$ cat src/rtl/fib_pkg.sv
// Shared constants and types for the name-tree lookup sequencer.
// The result struct groups what the sequencer reports once a lookup terminates.
package fib_pkg;

  localparam int WORD_SIZE    = 16;
  localparam int POINTER_SIZE = 16;
  localparam int MAX_LEVELS   = 8;
  localparam int LEVEL_BITS   = $clog2(MAX_LEVELS);

  typedef enum logic [1:0] {
    IDLE  = 2'd0,
    ISSUE = 2'd1,
    WAIT  = 2'd2,
    DONE  = 2'd3
  } state_t;

  typedef struct packed {
    logic                    match;
    logic [LEVEL_BITS:0]     depth;
    logic [POINTER_SIZE-1:0] pointer;
  } result_t;

endpackage

$ cat src/rtl/lookup_name_reg.sv
// Holds the name captured at request acceptance and returns the component
// selected by the current tree depth.
module lookup_name_reg
  import fib_pkg::*;
#(
  parameter int WORD_SIZE  = fib_pkg::WORD_SIZE,
  parameter int MAX_LEVELS = fib_pkg::MAX_LEVELS,
  parameter int LEVEL_BITS = fib_pkg::LEVEL_BITS
) (
  input  logic                             clk,
  input  logic                             reset,
  input  logic                             load_in,
  input  logic [MAX_LEVELS*WORD_SIZE-1:0]  name_in,
  input  logic [LEVEL_BITS-1:0]            sel_in,
  output logic [WORD_SIZE-1:0]             comp_out
);

  logic [WORD_SIZE-1:0] comp_q [MAX_LEVELS];
  logic [WORD_SIZE-1:0] comp_d [MAX_LEVELS];

  always_comb begin
    for (int i = 0; i < MAX_LEVELS; i++) begin
      comp_d[i] = load_in ? name_in[i*WORD_SIZE +: WORD_SIZE] : comp_q[i];
    end
  end

  always_ff @(posedge clk) begin
    if (reset) begin
      for (int i = 0; i < MAX_LEVELS; i++) begin
        comp_q[i] <= '0;
      end
    end else begin
      for (int i = 0; i < MAX_LEVELS; i++) begin
        comp_q[i] <= comp_d[i];
      end
    end
  end

  // Guard the select for depths that are not a power of two.
  always_comb begin
    comp_out = '0;
    if (32'(sel_in) < MAX_LEVELS) begin
      comp_out = comp_q[sel_in];
    end
  end

endmodule

$ cat src/rtl/lookup_sequencer.sv
// Walks a name tree one level per ISSUE/WAIT pair and reports the longest
// matched prefix together with the child pointer found at the deepest match.
module lookup_sequencer #(
  parameter int WORD_SIZE    = fib_pkg::WORD_SIZE,
  parameter int POINTER_SIZE = fib_pkg::POINTER_SIZE,
  parameter int MAX_LEVELS   = fib_pkg::MAX_LEVELS,
  parameter int LEVEL_BITS   = fib_pkg::LEVEL_BITS
) (
  input  logic                             clk,
  input  logic                             reset,
  input  logic                             req_valid_in,
  output logic                             req_ready_out,
  input  logic [LEVEL_BITS:0]              name_len_in,
  input  logic [MAX_LEVELS*WORD_SIZE-1:0]  name_in,
  output logic                             level_en_out,
  output logic [LEVEL_BITS-1:0]            level_sel_out,
  output logic [POINTER_SIZE-1:0]          address_out,
  output logic [WORD_SIZE-1:0]             lookup_cont_out,
  input  logic [POINTER_SIZE-1:0]          next_pointer_in,
  input  logic                             is_match_in,
  input  logic                             no_child_in,
  output logic                             result_valid_out,
  input  logic                             result_ready_in,
  output logic                             result_match_out,
  output logic [LEVEL_BITS:0]              result_depth_out,
  output logic [POINTER_SIZE-1:0]          result_pointer_out
);

  import fib_pkg::*;

  localparam logic [LEVEL_BITS:0] MAX_LEN = (LEVEL_BITS+1)'(MAX_LEVELS);

  state_t                  state_q,      state_d;
  logic [LEVEL_BITS:0]     len_q,        len_d;
  logic [LEVEL_BITS-1:0]   depth_q,      depth_d;
  logic [POINTER_SIZE-1:0] cur_ptr_q,    cur_ptr_d;
  logic [LEVEL_BITS:0]     best_depth_q, best_depth_d;
  logic [POINTER_SIZE-1:0] best_ptr_q,   best_ptr_d;
  logic [POINTER_SIZE-1:0] addr_hold_q,  addr_hold_d;
  logic [WORD_SIZE-1:0]    cont_hold_q,  cont_hold_d;

  logic                    name_load;
  logic [WORD_SIZE-1:0]    comp_sel;
  logic [LEVEL_BITS:0]     len_clamped;
  logic [LEVEL_BITS:0]     depth_inc;
  result_t                 result;

  lookup_name_reg #(
    .WORD_SIZE  (WORD_SIZE),
    .MAX_LEVELS (MAX_LEVELS),
    .LEVEL_BITS (LEVEL_BITS)
  ) u_name_reg (
    .clk      (clk),
    .reset    (reset),
    .load_in  (name_load),
    .name_in  (name_in),
    .sel_in   (depth_q),
    .comp_out (comp_sel)
  );

  assign len_clamped = (name_len_in > MAX_LEN) ? MAX_LEN : name_len_in;
  assign depth_inc   = {1'b0, depth_q} + {{LEVEL_BITS{1'b0}}, 1'b1};

  always_comb begin
    state_d      = state_q;
    len_d        = len_q;
    depth_d      = depth_q;
    cur_ptr_d    = cur_ptr_q;
    best_depth_d = best_depth_q;
    best_ptr_d   = best_ptr_q;
    addr_hold_d  = addr_hold_q;
    cont_hold_d  = cont_hold_q;
    name_load    = 1'b0;

    unique case (state_q)
      IDLE: begin
        if (req_valid_in) begin
          name_load    = 1'b1;
          len_d        = len_clamped;
          depth_d      = '0;
          cur_ptr_d    = '0;
          best_depth_d = '0;
          best_ptr_d   = '0;
          state_d      = (len_clamped == '0) ? DONE : ISSUE;
        end
      end
      ISSUE: begin
        // Remember what was presented so the level bus holds steady afterwards.
        addr_hold_d = cur_ptr_q;
        cont_hold_d = comp_sel;
        state_d     = WAIT;
      end
      WAIT: begin
        if (is_match_in) begin
          best_depth_d = depth_inc;
          best_ptr_d   = next_pointer_in;
        end
        // Continuing implies depth_inc < len_q <= MAX_LEVELS, so depth cannot wrap.
        if (!is_match_in || no_child_in || (depth_inc == len_q)) begin
          state_d = DONE;
        end else begin
          cur_ptr_d = next_pointer_in;
          depth_d   = depth_inc[LEVEL_BITS-1:0];
          state_d   = ISSUE;
        end
      end
      DONE: begin
        if (result_ready_in) begin
          state_d = IDLE;
        end
      end
      default: state_d = IDLE;
    endcase
  end

  always_ff @(posedge clk) begin
    if (reset) begin
      state_q      <= IDLE;
      len_q        <= '0;
      depth_q      <= '0;
      cur_ptr_q    <= '0;
      best_depth_q <= '0;
      best_ptr_q   <= '0;
      addr_hold_q  <= '0;
      cont_hold_q  <= '0;
    end else begin
      state_q      <= state_d;
      len_q        <= len_d;
      depth_q      <= depth_d;
      cur_ptr_q    <= cur_ptr_d;
      best_depth_q <= best_depth_d;
      best_ptr_q   <= best_ptr_d;
      addr_hold_q  <= addr_hold_d;
      cont_hold_q  <= cont_hold_d;
    end
  end

  always_comb begin
    result.match   = (best_depth_q != '0);
    result.depth   = best_depth_q;
    result.pointer = best_ptr_q;
  end

  assign req_ready_out      = (state_q == IDLE);
  assign level_en_out       = (state_q == ISSUE);
  assign level_sel_out      = depth_q;
  assign address_out        = (state_q == ISSUE) ? cur_ptr_q : addr_hold_q;
  assign lookup_cont_out    = (state_q == ISSUE) ? comp_sel  : cont_hold_q;
  assign result_valid_out   = (state_q == DONE);
  assign result_match_out   = result.match;
  assign result_depth_out   = result.depth;
  assign result_pointer_out = result.pointer;

endmodule

$ cat config.mk
export PLATFORM = ihp-sg13g2
export DESIGN_NAME = lookup_sequencer
export DESIGN_NICKNAME = d
export VERILOG_FILES = /design/src/rtl/fib_pkg.sv /design/src/rtl/lookup_name_reg.sv /design/src/rtl/lookup_sequencer.sv
export SDC_FILE = /design/constraint.sdc
export NUM_CORES = 1
export LEC_CHECK = 0
export BUFFER_PORTS_ARGS = -buffer_cell sg13g2_buf_2
export CORE_MARGIN = 25
export CORE_UTILIZATION = 60
export CTS_CLUSTER_SIZE = 4
export DETAILED_ROUTE_END_ITERATION = 12
export PLACE_DENSITY = 0.94
export SLEW_MARGIN = 20
export SYNTH_ARGS = -nofsm -noshare
export SYNTH_HDL_FRONTEND = slang
export SYNTH_HIERARCHICAL = 1
export SYNTH_SLANG_ARGS = --single-unit
$ cat constraint.sdc
create_clock -name clk -period 3 [get_ports clk]
set_input_delay 0.6 -clock clk [delete_from_list [all_inputs] [get_ports clk]]
set_output_delay 0.6 -clock clk [all_outputs]
set_load 0.005 [all_outputs]
$ cat ihp-sg13g2_excerpts/config.mk
# Some lines of ihp-sg13g2/config.mk
# The design's config.mk overrides what is set with ?=.
export DONT_USE_CELLS += \
sg13g2_lgcp_1 \
sg13g2_sighold \
sg13g2_slgcp_1 \
sg13g2_dfrbp_2
export CORE_MARGIN ?= 17.5
export PLACE_DENSITY ?= 0.65
export MIN_ROUTING_LAYER    ?= Metal2
export MAX_ROUTING_LAYER    ?= Metal5
$ cat ihp-sg13g2_excerpts/tech.lef
# Some lines of ihp-sg13g2/lef/sg13g2_tech.lef
LAYER Metal1
  TYPE ROUTING ;
  DIRECTION HORIZONTAL ;
  PITCH 0.42 ;
  WIDTH 0.16 ;
END Metal1
LAYER Metal2
  TYPE ROUTING ;
  DIRECTION VERTICAL ;
  PITCH 0.48 ;
  WIDTH 0.20 ;
END Metal2
LAYER Metal3
  TYPE ROUTING ;
  DIRECTION HORIZONTAL ;
  PITCH 0.42 ;
  WIDTH 0.20 ;
END Metal3
LAYER Metal4
  TYPE ROUTING ;
  DIRECTION VERTICAL ;
  PITCH 0.48 ;
  WIDTH 0.20 ;
END Metal4
LAYER Metal5
  TYPE ROUTING ;
  DIRECTION HORIZONTAL ;
  PITCH 0.42 ;
  WIDTH 0.20 ;
END Metal5
# Some lines of ihp-sg13g2/lef/sg13g2_stdcell.lef
SITE CoreSite
  CLASS CORE ;
  SIZE 0.48 BY 3.78 ;
END CoreSite
$ cat ihp-sg13g2_excerpts/setRC.tcl
# Some lines of ihp-sg13g2/setRC.tcl
# Resistance in kohm and capacitance in pF, per um of wire. Final timing uses extracted values instead.
set_layer_rc -layer Metal2 -resistance 2.53519E-03 -capacitance 1.69121E-04
set_layer_rc -layer Metal3 -resistance 1.54329E-03 -capacitance 1.82832E-04
set_layer_rc -layer Metal4 -resistance 6.31424E-04 -capacitance 1.66454E-04
set_layer_rc -layer Metal5 -resistance 6.84051E-04 -capacitance 8.57431E-05
set_wire_rc -signal -resistance 2.07259E-03 -capacitance 1.73072E-04
set_wire_rc -clock -resistance 2.48603E-03 -capacitance 1.44812E-04
$ cat ihp-sg13g2_excerpts/cells.lib
/* Excerpt of the cell library that the flow read, with its values unchanged. It holds, for a
   selection of cell families, the type with the most total area after synthesis of run 1. Some
   cells of the worst setup path after synthesis of run 1 are included. Some of that path's arcs
   have their delay table, with only the index points near the path's slews and loads. Further
   tables are examples, with their first few index points only. Other cells, attributes and tables
   are omitted. */
/* ihp-sg13g2/lib/sg13g2_stdcell_typ_1p20V_25C.lib */
library (sg13g2_stdcell_typ_1p20V_25C) {
  delay_model : table_lookup;
  capacitive_load_unit (1,pf);
  leakage_power_unit : "1pW";
  time_unit : "1ns";
  voltage_unit : "1V";
  nom_temperature : 25;
  nom_voltage : 1.2;
  operating_conditions (sg13g2_stdcell_typ_1p20V_25C) {
    process : 1;
    temperature : 25;
    voltage : 1.2;
  }
  lu_table_template (TIMING_DELAY_7x7ds1) {
    variable_1 : input_net_transition;
    variable_2 : total_output_net_capacitance;
  }
  power_lut_template (passive_POWER_7x1ds1) {
    variable_1 : input_transition_time;
  }
  cell (sg13g2_a21oi_1) {
    area : 9.072;
    cell_leakage_power : 114.477;
    pin (Y) {
      direction : "output";
      function : "!((A1*A2)+B1)";
    }
    pin (A1) {
      direction : "input";
      capacitance : 0.00301392;
      rise_capacitance : 0.00298592;
      fall_capacitance : 0.00304192;
    }
    pin (A2) {
      direction : "input";
      capacitance : 0.00304949;
      rise_capacitance : 0.00309582;
      fall_capacitance : 0.00300316;
    }
    pin (B1) {
      direction : "input";
      capacitance : 0.00287829;
      rise_capacitance : 0.0029488;
      fall_capacitance : 0.00280779;
    }
  }
  cell (sg13g2_buf_16) {
    area : 45.36;
    pin (X) {
      direction : "output";
      function : "A";
      timing () {
        related_pin : "A";
        timing_sense : positive_unate;
        timing_type : combinational;
        cell_rise (TIMING_DELAY_7x7ds1) {
          index_1 ("0.0186, 0.0966, 0.174");
          index_2 ("0.001, 0.3744");
          values ( \
            "0.0559696, 0.129942", \
            "0.09361, 0.168776", \
            "0.118026, 0.195208" \
          );
        }
      }
    }
    pin (A) {
      direction : "input";
      capacitance : 0.0170499;
      rise_capacitance : 0.0173358;
      fall_capacitance : 0.016764;
    }
  }
  cell (sg13g2_dfrbpq_1) {
    area : 48.9888;
    cell_leakage_power : 510.516;
    pin (Q) {
      direction : "output";
      function : "IQ";
      timing () {
        related_pin : "CLK";
        timing_sense : non_unate;
        timing_type : rising_edge;
        cell_rise (TIMING_DELAY_7x7ds1) {
          index_1 ("0.0186, 0.0966");
          index_2 ("0.001, 0.0234, 0.039");
          values ( \
            "0.156312, 0.221556, 0.264872", \
            "0.193883, 0.259702, 0.303134" \
          );
        }
      }
    }
    pin (CLK) {
      direction : "input";
      capacitance : 0.00276968;
      rise_capacitance : 0.00296935;
      fall_capacitance : 0.00253673;
      internal_power () {
        rise_power (passive_POWER_7x1ds1) {
          index_1 ("0.0186, 0.0966");
          values ( \
            "0.0110468, 0.0106605" \
          );
        }
      }
    }
    pin (D) {
      direction : "input";
      capacitance : 0.00141962;
      rise_capacitance : 0.00140953;
      fall_capacitance : 0.00142972;
    }
    pin (RESET_B) {
      direction : "input";
      capacitance : 0.00508666;
      rise_capacitance : 0.00509659;
      fall_capacitance : 0.00507838;
    }
    ff (IQ,IQN) {
      clear : "RESET_B'";
      clocked_on : "CLK";
      next_state : "D";
    }
  }
  cell (sg13g2_mux2_1) {
    area : 18.144;
    pin (X) {
      direction : "output";
      function : "(!S*A0)+(S*A1)";
      timing () {
        related_pin : "A0";
        timing_sense : positive_unate;
        timing_type : combinational;
        cell_fall (TIMING_DELAY_7x7ds1) {
          index_1 ("0.0186, 0.0966");
          index_2 ("0.001, 0.0234, 0.039");
          values ( \
            "0.0971854, 0.171616, 0.209093", \
            "0.128783, 0.204304, 0.241968" \
          );
        }
      }
      timing () {
        related_pin : "A1";
        timing_sense : positive_unate;
        timing_type : combinational;
        cell_fall (TIMING_DELAY_7x7ds1) {
          index_1 ("0.0186, 0.0966, 0.174");
          index_2 ("0.001, 0.0234");
          values ( \
            "0.0969935, 0.171768", \
            "0.128675, 0.204437", \
            "0.152699, 0.230586" \
          );
        }
      }
    }
    pin (A0) {
      direction : "input";
      capacitance : 0.00278055;
      rise_capacitance : 0.00282301;
      fall_capacitance : 0.00273808;
    }
    pin (A1) {
      direction : "input";
      capacitance : 0.00288461;
      rise_capacitance : 0.0029269;
      fall_capacitance : 0.00284232;
    }
    pin (S) {
      direction : "input";
      capacitance : 0.00505031;
      rise_capacitance : 0.00509659;
      fall_capacitance : 0.00500403;
    }
  }
  cell (sg13g2_mux4_1) {
    area : 38.1024;
    cell_leakage_power : 464.975;
    pin (X) {
      direction : "output";
      function : "(A0*(!S0*!S1))+(A1*(S0*!S1))+(A2*(!S0*S1))+(A3*(S0*S1))";
    }
    pin (A0) {
      direction : "input";
      capacitance : 0.0027824;
      rise_capacitance : 0.00282588;
      fall_capacitance : 0.00273892;
    }
    pin (A1) {
      direction : "input";
      capacitance : 0.00275974;
      rise_capacitance : 0.00280055;
      fall_capacitance : 0.00271894;
    }
    pin (A2) {
      direction : "input";
      capacitance : 0.00278105;
      rise_capacitance : 0.0028228;
      fall_capacitance : 0.0027393;
    }
    pin (A3) {
      direction : "input";
      capacitance : 0.00284281;
      rise_capacitance : 0.00288339;
      fall_capacitance : 0.00280222;
    }
    pin (S0) {
      direction : "input";
      capacitance : 0.00824878;
      rise_capacitance : 0.00983066;
      fall_capacitance : 0.0066669;
    }
    pin (S1) {
      direction : "input";
      capacitance : 0.00501805;
      rise_capacitance : 0.0050733;
      fall_capacitance : 0.0049628;
    }
  }
}
**Yosys cells after proc, flatten, opt, wreduce, memory -nomap -nowiden**

Memory sizes are Yosys's and may differ from the RTL's. A register that Yosys moved wholly into a read port is not among the register bits.
Cells that the tools add are included.

- Add/sub/neg operators: 1
- Magnitude comparators: 1
- Equal/unequal tests: 9
- Multiplexer cells: 42
- Bitwise gates (word level): 8
- Reductions and logical operators: 12

Operators by type and width:

| operator | count |
|---|---|
| $mux W16 | 21 |
| $pmux W16 S2 | 2 |
| $mux W3 | 4 |
| $mux W4 | 3 |
| $mux W2 | 4 |
| $or A1 B1 Y1 | 8 |
| $pmux W2 S4 | 1 |
| $pmux W4 S2 | 1 |
| $ne A2 B2 Y1 const B | 3 |
| $pmux W3 S2 | 1 |
| $reduce_and A2 Y1 | 3 |
| $reduce_and A3 Y1 | 2 |
| $mux W1 | 5 |
| $add A3 B1 Y4 const B | 1 |
| $eq A2 B2 Y1 const B | 2 |
| $eq A4 B4 Y1 | 1 |
| $gt A4 B4 Y1 const B | 1 |
| $logic_not A4 Y1 | 1 |
| $reduce_bool A4 Y1 | 1 |
| $eq A2 B1 Y1 const B | 1 |
| $logic_not A2 Y1 | 1 |
| $logic_or A1 B1 Y1 | 2 |
| $ne A2 B1 Y1 const B | 1 |
| $reduce_bool A2 Y1 | 1 |
| other kinds (2) | 2 |

- Bits in registers: 77
- Memory bits (writable): 128
- Input port bits: 154
- Output and inout bits: 59
- Memories kept: 1

Memories:

| memory | words | width | read ports | clocked after memory_dff | wr ports | line | RTL |
|---|---|---|---|---|---|---|---|
| u_name_reg.comp_q | 8 | 16 | 1 | 1 | 8 | lookup_name_reg.sv:18 | `logic [WORD_SIZE-1:0] comp_q [MAX_LEVELS];` |

**Logic depth before layout (Yosys ltp)**

Gate-level depths: netlist of run 1.

- Depth in word-level cells: 7
- Mapped depth: 8

**Cells and area by module**

Netlist of run 1, hierarchy kept.

By module, submodules not included:

| module | instances | cells an instance | area each (µm²) | seq. area each (µm²) |
|---|---|---|---|---|
| lookup_name_reg | 1 | 614 | 11795.4 | 6270.6 |
| lookup_sequencer | 1 | 346 | 6657.0 | 3772.1 |

**Worst setup path before layout of run 1**

OpenSTA, ideal clock, no wires.

- Path kind: register to output
- Start point: register, netlist name level_sel_out[2]
- End point: output lookup_cont_out[0]
- Data arrival time: 908 ps
- Data required time: 2400 ps
- Path slack: 1492 ps
- Stages on the path, launching flop included: 6
- Path through: dfrbpq_1 -> buf_16 -> buf_16 -> mux4_1 -> mux2_1 -> mux2_1

RTL lines:

| item | line | RTL |
|---|---|---|
| to (decl) | lookup_sequencer.sv:18 | `output logic [WORD_SIZE-1:0] lookup_cont_out,` |

**Cells and area after synthesis of run 1, for the excerpt's cell types**

Cells by type:

| cell | count | total area (µm²) |
|---|---|---|
| dfrbpq_1 | 205 | 10042.7 |
| a21oi_1 | 158 | 1433.4 |
| mux4_1 | 32 | 1219.3 |
| mux2_1 | 56 | 1016.1 |
| buf_16 | 5 | 226.8 |
| types not in the excerpt (30) | 504 | 4514.2 |
| total | 960 | 18452.4 |

**Worst setup path after synthesis of run 1, arc by arc**

OpenSTA, ideal clock, no wires.

- Path kind: register to output
- Clock arrival at the launching flip-flop: 0.0000 ns

Arcs:

| cell | arc | edges | input transition (ns) | fanout | load (pF) | arc delay (ns) | output arrival (ns) |
|---|---|---|---|---|---|---|---|
| dfrbpq_1 | CLK->Q | rise->rise | 0.0000 | 6 | 0.0368 | 0.2496 | 0.2496 |
| buf_16 | A->X | rise->rise | 0.1567 | 5 | 0.0717 | 0.1271 | 0.3767 |
| buf_16 | A->X | rise->rise | 0.0376 | 10 | 0.0983 | 0.0845 | 0.4612 |
| mux4_1 | S0->X | rise->fall | 0.0388 | 1 | 0.0028 | 0.2118 | 0.6730 |
| mux2_1 | A1->X | fall->fall | 0.0380 | 1 | 0.0027 | 0.1107 | 0.7837 |
| mux2_1 | A0->X | fall->fall | 0.0349 | 2 | 0.0072 | 0.1246 | 0.9082 |

- Data arrival time: 0.9082 ns
- Data required time: 2.4000 ns
- Path slack: 1.4918 ns

==> out/results.txt, run 1 <==
Worst clock skew - 0.01137 ns
Antenna violations before repair - 0
Die area - 50790 µm²
DRT Pass-1 Iters - 5
Remaining Overflow, GRT - 0
Grt peak-use layer - Metal2
Initial Util - 0.6074
Hpwl dp - 33.99 mm
Slew HR - 0.8349
Worst min-delay path class - reg -> reg
Antenna Violating Nets Remaining - 0
Max-fanout violation count - 0
RSZ-0062 raised after global routing - false
Wirelength per Cell - 33.66 µm
Slew Limit Fails - 0
Max stage delay on crit path - 0.37 ns
Crit start category - flop
Clock Pin Slew Worst Setup and Hold Paths - 0.02 ns
Clock latency on the worst-skew pair - 0.34 ns
Worst hold margin - 0.2922 ns
Endpoint type of the worst setup path - output port
Vias/cell - 6.138
CTS root buf - buf_8
Gr usage total - 0.1268
Routing usage on Metal4 - 0.009351
# H-tree levels - 3
Worst-path cell chain - buf_1 > mux4_1 > mux2_1 > mux2_1 > buf_2
Setup Fix Bufs, Post-CTS - 0
Final-stage net count - 1625
Maxcap violations - 0
CP max stage cell - buf_1
Final setup fails - 0
Post-layout min period - 2.370 ns
TritonCTS Sinks - 205
Max FO, Critical Path - 8
Commonest non-fill, non-tap cells in the layout - buf_2 (212), dfrbpq_1 (205), tiehi (205)
Ant. Diodes - 0
Worst setup path class - reg -> out
Share of layout cells above drive strength 1 - 0.1980
Distinct cells, synth - 35
Vias in the first global route - 9111
Post-synthesis instance area - 18450 µm²
CP arrival - 1.77 ns
RePlAce Congestion - 0.5688
Synth Area per Inst - 19.22 µm²
Largest net degree at the start of global routing - 9
Most used cell, CP - mux2_1
Initial DRC count - 762
GR Util Metal3 - 0.1824
Row Count - 46
Yosys reg bits - 205
Clk buf depth - 3
Setup TNS - 0 ns
Max VDD drop - 4.497 mV
Die X - 225.4 µm
Post-cts resize count - 0
Core Footprint - 30380 µm²
CTS Hold Bufs - 0
Hold Fails Final Rpt - 0
Post-synthesis sequential area ratio - 0.5443
Die height - 225.4 µm
TritonCTS Buffers - 61
Buffers on Ports - 212
Fmax achieved - 422.0 MHz
Worst slack, placed - 1.003 ns
CTS tree - done
Commonest non-fill, non-tap cell in the layout - buf_2
Pwr/cell area - 351.3 nW/µm²
Final worst-path cycle share - 0.7899
Worst EP required - 2.40 ns
GR Util Metal2 - 0.3328
Yosys Warn Count - 4
Mapped Cells - 960
Routed WL - 49.65 mm
Leak - 588.5 nW
DRC violations left - 0
Tap Count - 0
First-pass GRT wire length - 72.44 mm
Worst slew pin tran - 0.4140 ns
Status - finished, final reports clean
I/O pin total - 213
Via count - 9054
Area Overhead vs Synth - 32.36%
Final worst-path setup slack - 0.6302 ns
[sequential cells by signal, indices dropped and copies added (netlist names)]
register            count
u_name_reg/comp_q     128
addr_hold_q            16
cont_hold_q            16
state_q                 2
cur_ptr_q              16
result_pointer_out     16
level_sel_out           3
len_q                   4
result_depth_out        4
[layer usage]
layer,routed length (µm),share of wire
Metal5,113,0.0023
Metal4,2961,0.060
Metal3,20630,0.42
Metal2,25950,0.52
[final timing paths]
path / from / end / slack (ns) / cells past startpoint
worst max register to register: level_sel_out[2] / cur_ptr_q[5] / 0.96 / 8
worst max-delay path: level_sel_out[2] / lookup_cont_out[9] / 0.63 / 5
worst min-delay path: result_pointer_out[10] / result_pointer_out[10] / 0.29 / 2
worst min register to register: result_pointer_out[10] / result_pointer_out[10] / 0.29 / 2
[synth_stat cells]
master | count | area, µm²
nand3_1 | 16 | 145.2
nand3b_1 | 4 | 50.80
buf_1 | 28 | 203.2
inv_1 | 8 | 43.55
inv_2 | 1 | 7.258
nor2b_1 | 35 | 317.5
nor3_1 | 6 | 54.43
buf_8 | 5 | 117.9
nand2_1 | 161 | 1168
o21ai_1 | 2 | 18.14
mux2_2 | 8 | 159.7
dfrbpq_1 | 205 | 10040
buf_4 | 17 | 246.8
or4_1 | 2 | 29.03
nand4_1 | 1 | 10.89
nor4_1 | 2 | 21.77
a221oi_1 | 2 | 29.03
or4_2 | 1 | 16.33
mux4_1 | 32 | 1219
a22oi_1 | 2 | 21.70
nand2_2 | 1 | 10.89
xor2_1 | 1 | 14.52
nand2b_1 | 131 | 1188
buf_16 | 5 | 226.8
nand2b_2 | 1 | 14.52
a21o_1 | 1 | 12.70
nor2b_2 | 1 | 12.70
nor2_1 | 10 | 72.58
xnor2_1 | 2 | 29.03
and2_2 | 1 | 10.89
and2_1 | 33 | 299.4
a21oi_1 | 158 | 1433
mux2_1 | 56 | 1016
buf_2 | 19 | 172.4
tiehi | 2 | 14.52
[cell families (layout without fill, tap and decap cells)]
logic type | after synthesis | in the layout | synth area share
buf+inv | 83 | 395 | 0.05516
simple gates | 406 | 406 | 0.1855
other cells | 2 | 205 | 0.0007866
flops | 205 | 205 | 0.5443
xor+xnor | 3 | 3 | 0.002360
compound gates | 165 | 165 | 0.08210
mux | 96 | 96 | 0.1298
[worst max-delay path: cells and delay by family, from the launching register on]
kind / cells / cell delay (ns)
flip-flops: 1 / 0.29
multiplexers: 3 / 0.66
buffers and inverters: 2 / 0.47
[metrics by stage]
stage / utilization / instances / cell area (µm²) / total power [W]
floorplan: - / 1163 / 19930 / 0.004339
global placement: 0.7129 / 1408 / 21660 / 0.004499
detailed placement: 0.7129 / 1408 / 21660 / 0.004524
CTS: 0.8039 / 1475 / 24420 / 0.008549
global route: 0.8039 / 1475 / 24420 / 0.008743
finish: 0.8039 / 1475 / 24420 / 0.008581
[final cells by class]
class | instances | area, µm²
inverters | 9 | 50.80
flip-flops and latches | 205 | 10040
repair buffers | 319 | 2700
multi-input cells | 670 | 7377
clock inverters | 2 | 12.70
fillers | 1026 | 5957
clock buffers | 65 | 2752
tie cells | 205 | 1488
[power breakdown]
group	internal, W	switching (W)	total, W
clock	0.00290	0.00112	0.00403
sequential	0.00389	0.0000660	0.00395
combinational	0.000278	0.000326	0.000604
total	0.00707	0.00151	0.00858
(Power assumes the default switching activity.)
==> run 2: changes to the inputs <==
- ABC_AREA: unset -> 1
- CORE_UTILIZATION: 60 -> 56
- PLACE_DENSITY: 0.94 -> 0.88
- clock period: 3 -> 2.4 ns (I/O delays scaled with it)
==> out/results.txt, run 2 <==
Wl on Metal2 - 23.89 mm
Top-count cell post-synth - nand2_1
Fmax achieved - 452.4 MHz
CTS tree - done
Post-layout min period - 2.210 ns
Fill cells - 1466
Post-Layout Cell Count - 1861
Max FFs per register - 128
Row Count - 48
Yosys reg bits - 205
Yosys Warn Count - 4
TritonCTS Sinks - 205
Initial Util - 0.5756
Crit start category - flop
Commonest non-fill, non-tap cell in the layout - nand2_1
Remaining Overflow, GRT - 0
Wirelength per Cell - 24.25 µm
Worst EP required - 1.92 ns
Placed Cells - 1794
Clk buf depth - 3
Final worst-path cycle share - 0.9209
Max-fanout violation count - 0
Tap Count - 0
Post-synth top area share - 0.5190
Antenna Violating Nets Remaining - 0
Slew Limit Fails - 0
Complex-gate fraction of the synthesized area - 0.1137
Max stage delay on crit path - 0.28 ns
I/O pin total - 213
Simple-gate area share of the yosys netlist - 0.2391
Post-synth top cells - nand2_1 (418), inv_1 (219), dfrbpq_1 (205)
Clock Pin Slew Worst Setup and Hold Paths - 0.02 ns
Max FO, Critical Path - 8
TritonCTS Buffers - 61
RePlAce Congestion - 0.5648
Metal4 wire len - 2.293 mm
Main area contributors after synthesis - dfrbpq_1 (52%), nand2_1 (16%), o21ai_1 (6.9%)
Initial DRC count - 756
Gr usage total - 0.1065
CP max stage cell - nor2_1
Max VDD drop - 9.853 mV
Final worst-path setup slack - 0.1898 ns
Worst-path cell chain - inv_1 > nor2_1 > inv_1 > buf_1 > buf_1 > nand2_1 > nand2_1 > buf_2
Routed WL - 45.13 mm
Mapped Cells - 1341
Status - finished, final reports clean
Post-synthesis instance area - 19350 µm²
Final-stage net count - 2011
Worst slack, placed - 0.4485 ns
Die X - 235.9 µm
Xor and xnor area share after synthesis - 0.003000
DRC violations left - 0
Die area - 55640 µm²
WL Metal3 - 18.93 mm
Area Overhead vs Synth - 30.19%
CTS root buf - buf_8
Via count - 9751
Worst clock skew - 0.008060 ns
Antenna violations before repair - 0
Hold Fails Final Rpt - 0
R2R Setup Slk - 0.45 ns
Die height - 235.9 µm
Slew HR - 0.8604
Share of layout cells above drive strength 1 - 0.1671
Vias in the first global route - 9916
Largest family of logic cells by synthesized area - simple AND/OR/NAND/NOR gates
Worst hold margin - 0.2852 ns
Setup Fix Bufs, Post-CTS - 0
Cell taking the most area after synthesis - dfrbpq_1
Vias/cell - 5.240
Core Footprint - 33620 µm²
Synth Area per Inst - 14.43 µm²
Pwr/cell area - 419.2 nW/µm²
Maxcap violations - 0
Setup TNS - 0 ns
Clock latency on the worst-skew pair - 0.33 ns
Worst min-delay path class - reg -> reg
RSZ-0062 raised after global routing - false
Largest net degree at the start of global routing - 9
Commonest non-fill, non-tap cells in the layout - nand2_1 (418), inv_1 (220), buf_2 (216)
Endpoint type of the worst setup path - output port
Distinct cells, synth - 26
Largest Register - u_name_reg/comp_q
Leak - 712.7 nW
Worst slew pin tran - 0.3501 ns
First-pass GRT wire length - 67.94 mm
Hpwl dp - 35.49 mm
Mux share of post-synthesis cell area - 0
Max Used Layer - Metal5
Dominant synthesized flop cell - dfrbpq_1
Worst setup path class - reg -> out
Buffers on Ports - 212
# H-tree levels - 3
DRT Pass-1 Iters - 4
CP arrival - 1.73 ns
Final setup fails - 0
Post-synthesis sequential area ratio - 0.5190
Ant. Diodes - 0
## run 2: cell types whose count changed after synthesis, moves of 11 or more
cell	previous run	this run
nor2_1	10	29
mux2_1	56	0
nand2b_1	131	44
a21oi_1	158	91
buf_2	19	4
and2_1	33	0
inv_1	8	219
nand2_1	161	418
nor2b_1	35	17
o21ai_1	2	148
mux4_1	32	0
buf_4	17	36
nand3_1	16	54
nand2_2	1	12
## run 2: layout make-up
type / instances / area [µm²] / share of cell area
clock buffer: 65 / 2752 / 0.1093
clock inverter: 2 / 12.70 / 0.0005041
inverter: 222 / 1245 / 0.04941
multi-input combinational: 836 / 6886 / 0.2733
sequential: 205 / 10040 / 0.3987
tie: 205 / 1488 / 0.05906
timing repair buffer: 326 / 2765 / 0.1098
## run 2: metal layers
layer / track usage / up-vias
Metal5: 0 / -
Metal4: 0.006706 / 6
Metal3: 0.1596 / 339
Metal2: 0.2723 / 4305
Metal1: - / 5101
## run 2: worst paths after layout
kind / start / end / depth (start not counted)
max: state_q[0] / lookup_cont_out[14] / 8
min: u_name_reg/comp_q[6][8] / u_name_reg/comp_q[6][8] / 2
max reg2reg: level_sel_out[0] / cur_ptr_q[10] / 12
min reg2reg: u_name_reg/comp_q[6][8] / u_name_reg/comp_q[6][8] / 2
## run 2: cell families (layout without fill, tap and decap cells)
group	count (synthesis)	in the layout
AND/OR/NAND/NOR	590	590
XOR/XNOR	4	4
flip-flops	205	205
buffers and inverters	298	615
AO/OA/AOI/OAI	242	242
other	2	205
## run 2: power breakdown
group,internal [W],switching [W]
clock,0.00363,0.00135
sequential,0.00489,0.0000750
combinational,0.000239,0.000379
## run 2: metrics by stage
stage               cell area, µm²  utilization  total power [W]
global route                 25190       0.7494          0.01083
detailed placement           22430       0.6671         0.005594
finish                       25190       0.7494          0.01056
CTS                          25190       0.7494          0.01057
global placement             22430       0.6671         0.005573
floorplan                    20820            -         0.005342
## run 2: what timing repair did
item,4_1_cts,5_1_grt
resized for setup,0,1
hold buffers,0,0
setup endpoints to repair,0,8
## run 2: worst max-delay path, delay by kind of cell (launching register included)
family / cells / cell delay (ns)
buffers and inverters: 5 / 0.73
DFF: 1 / 0.21
and+or+nand+nor: 3 / 0.47
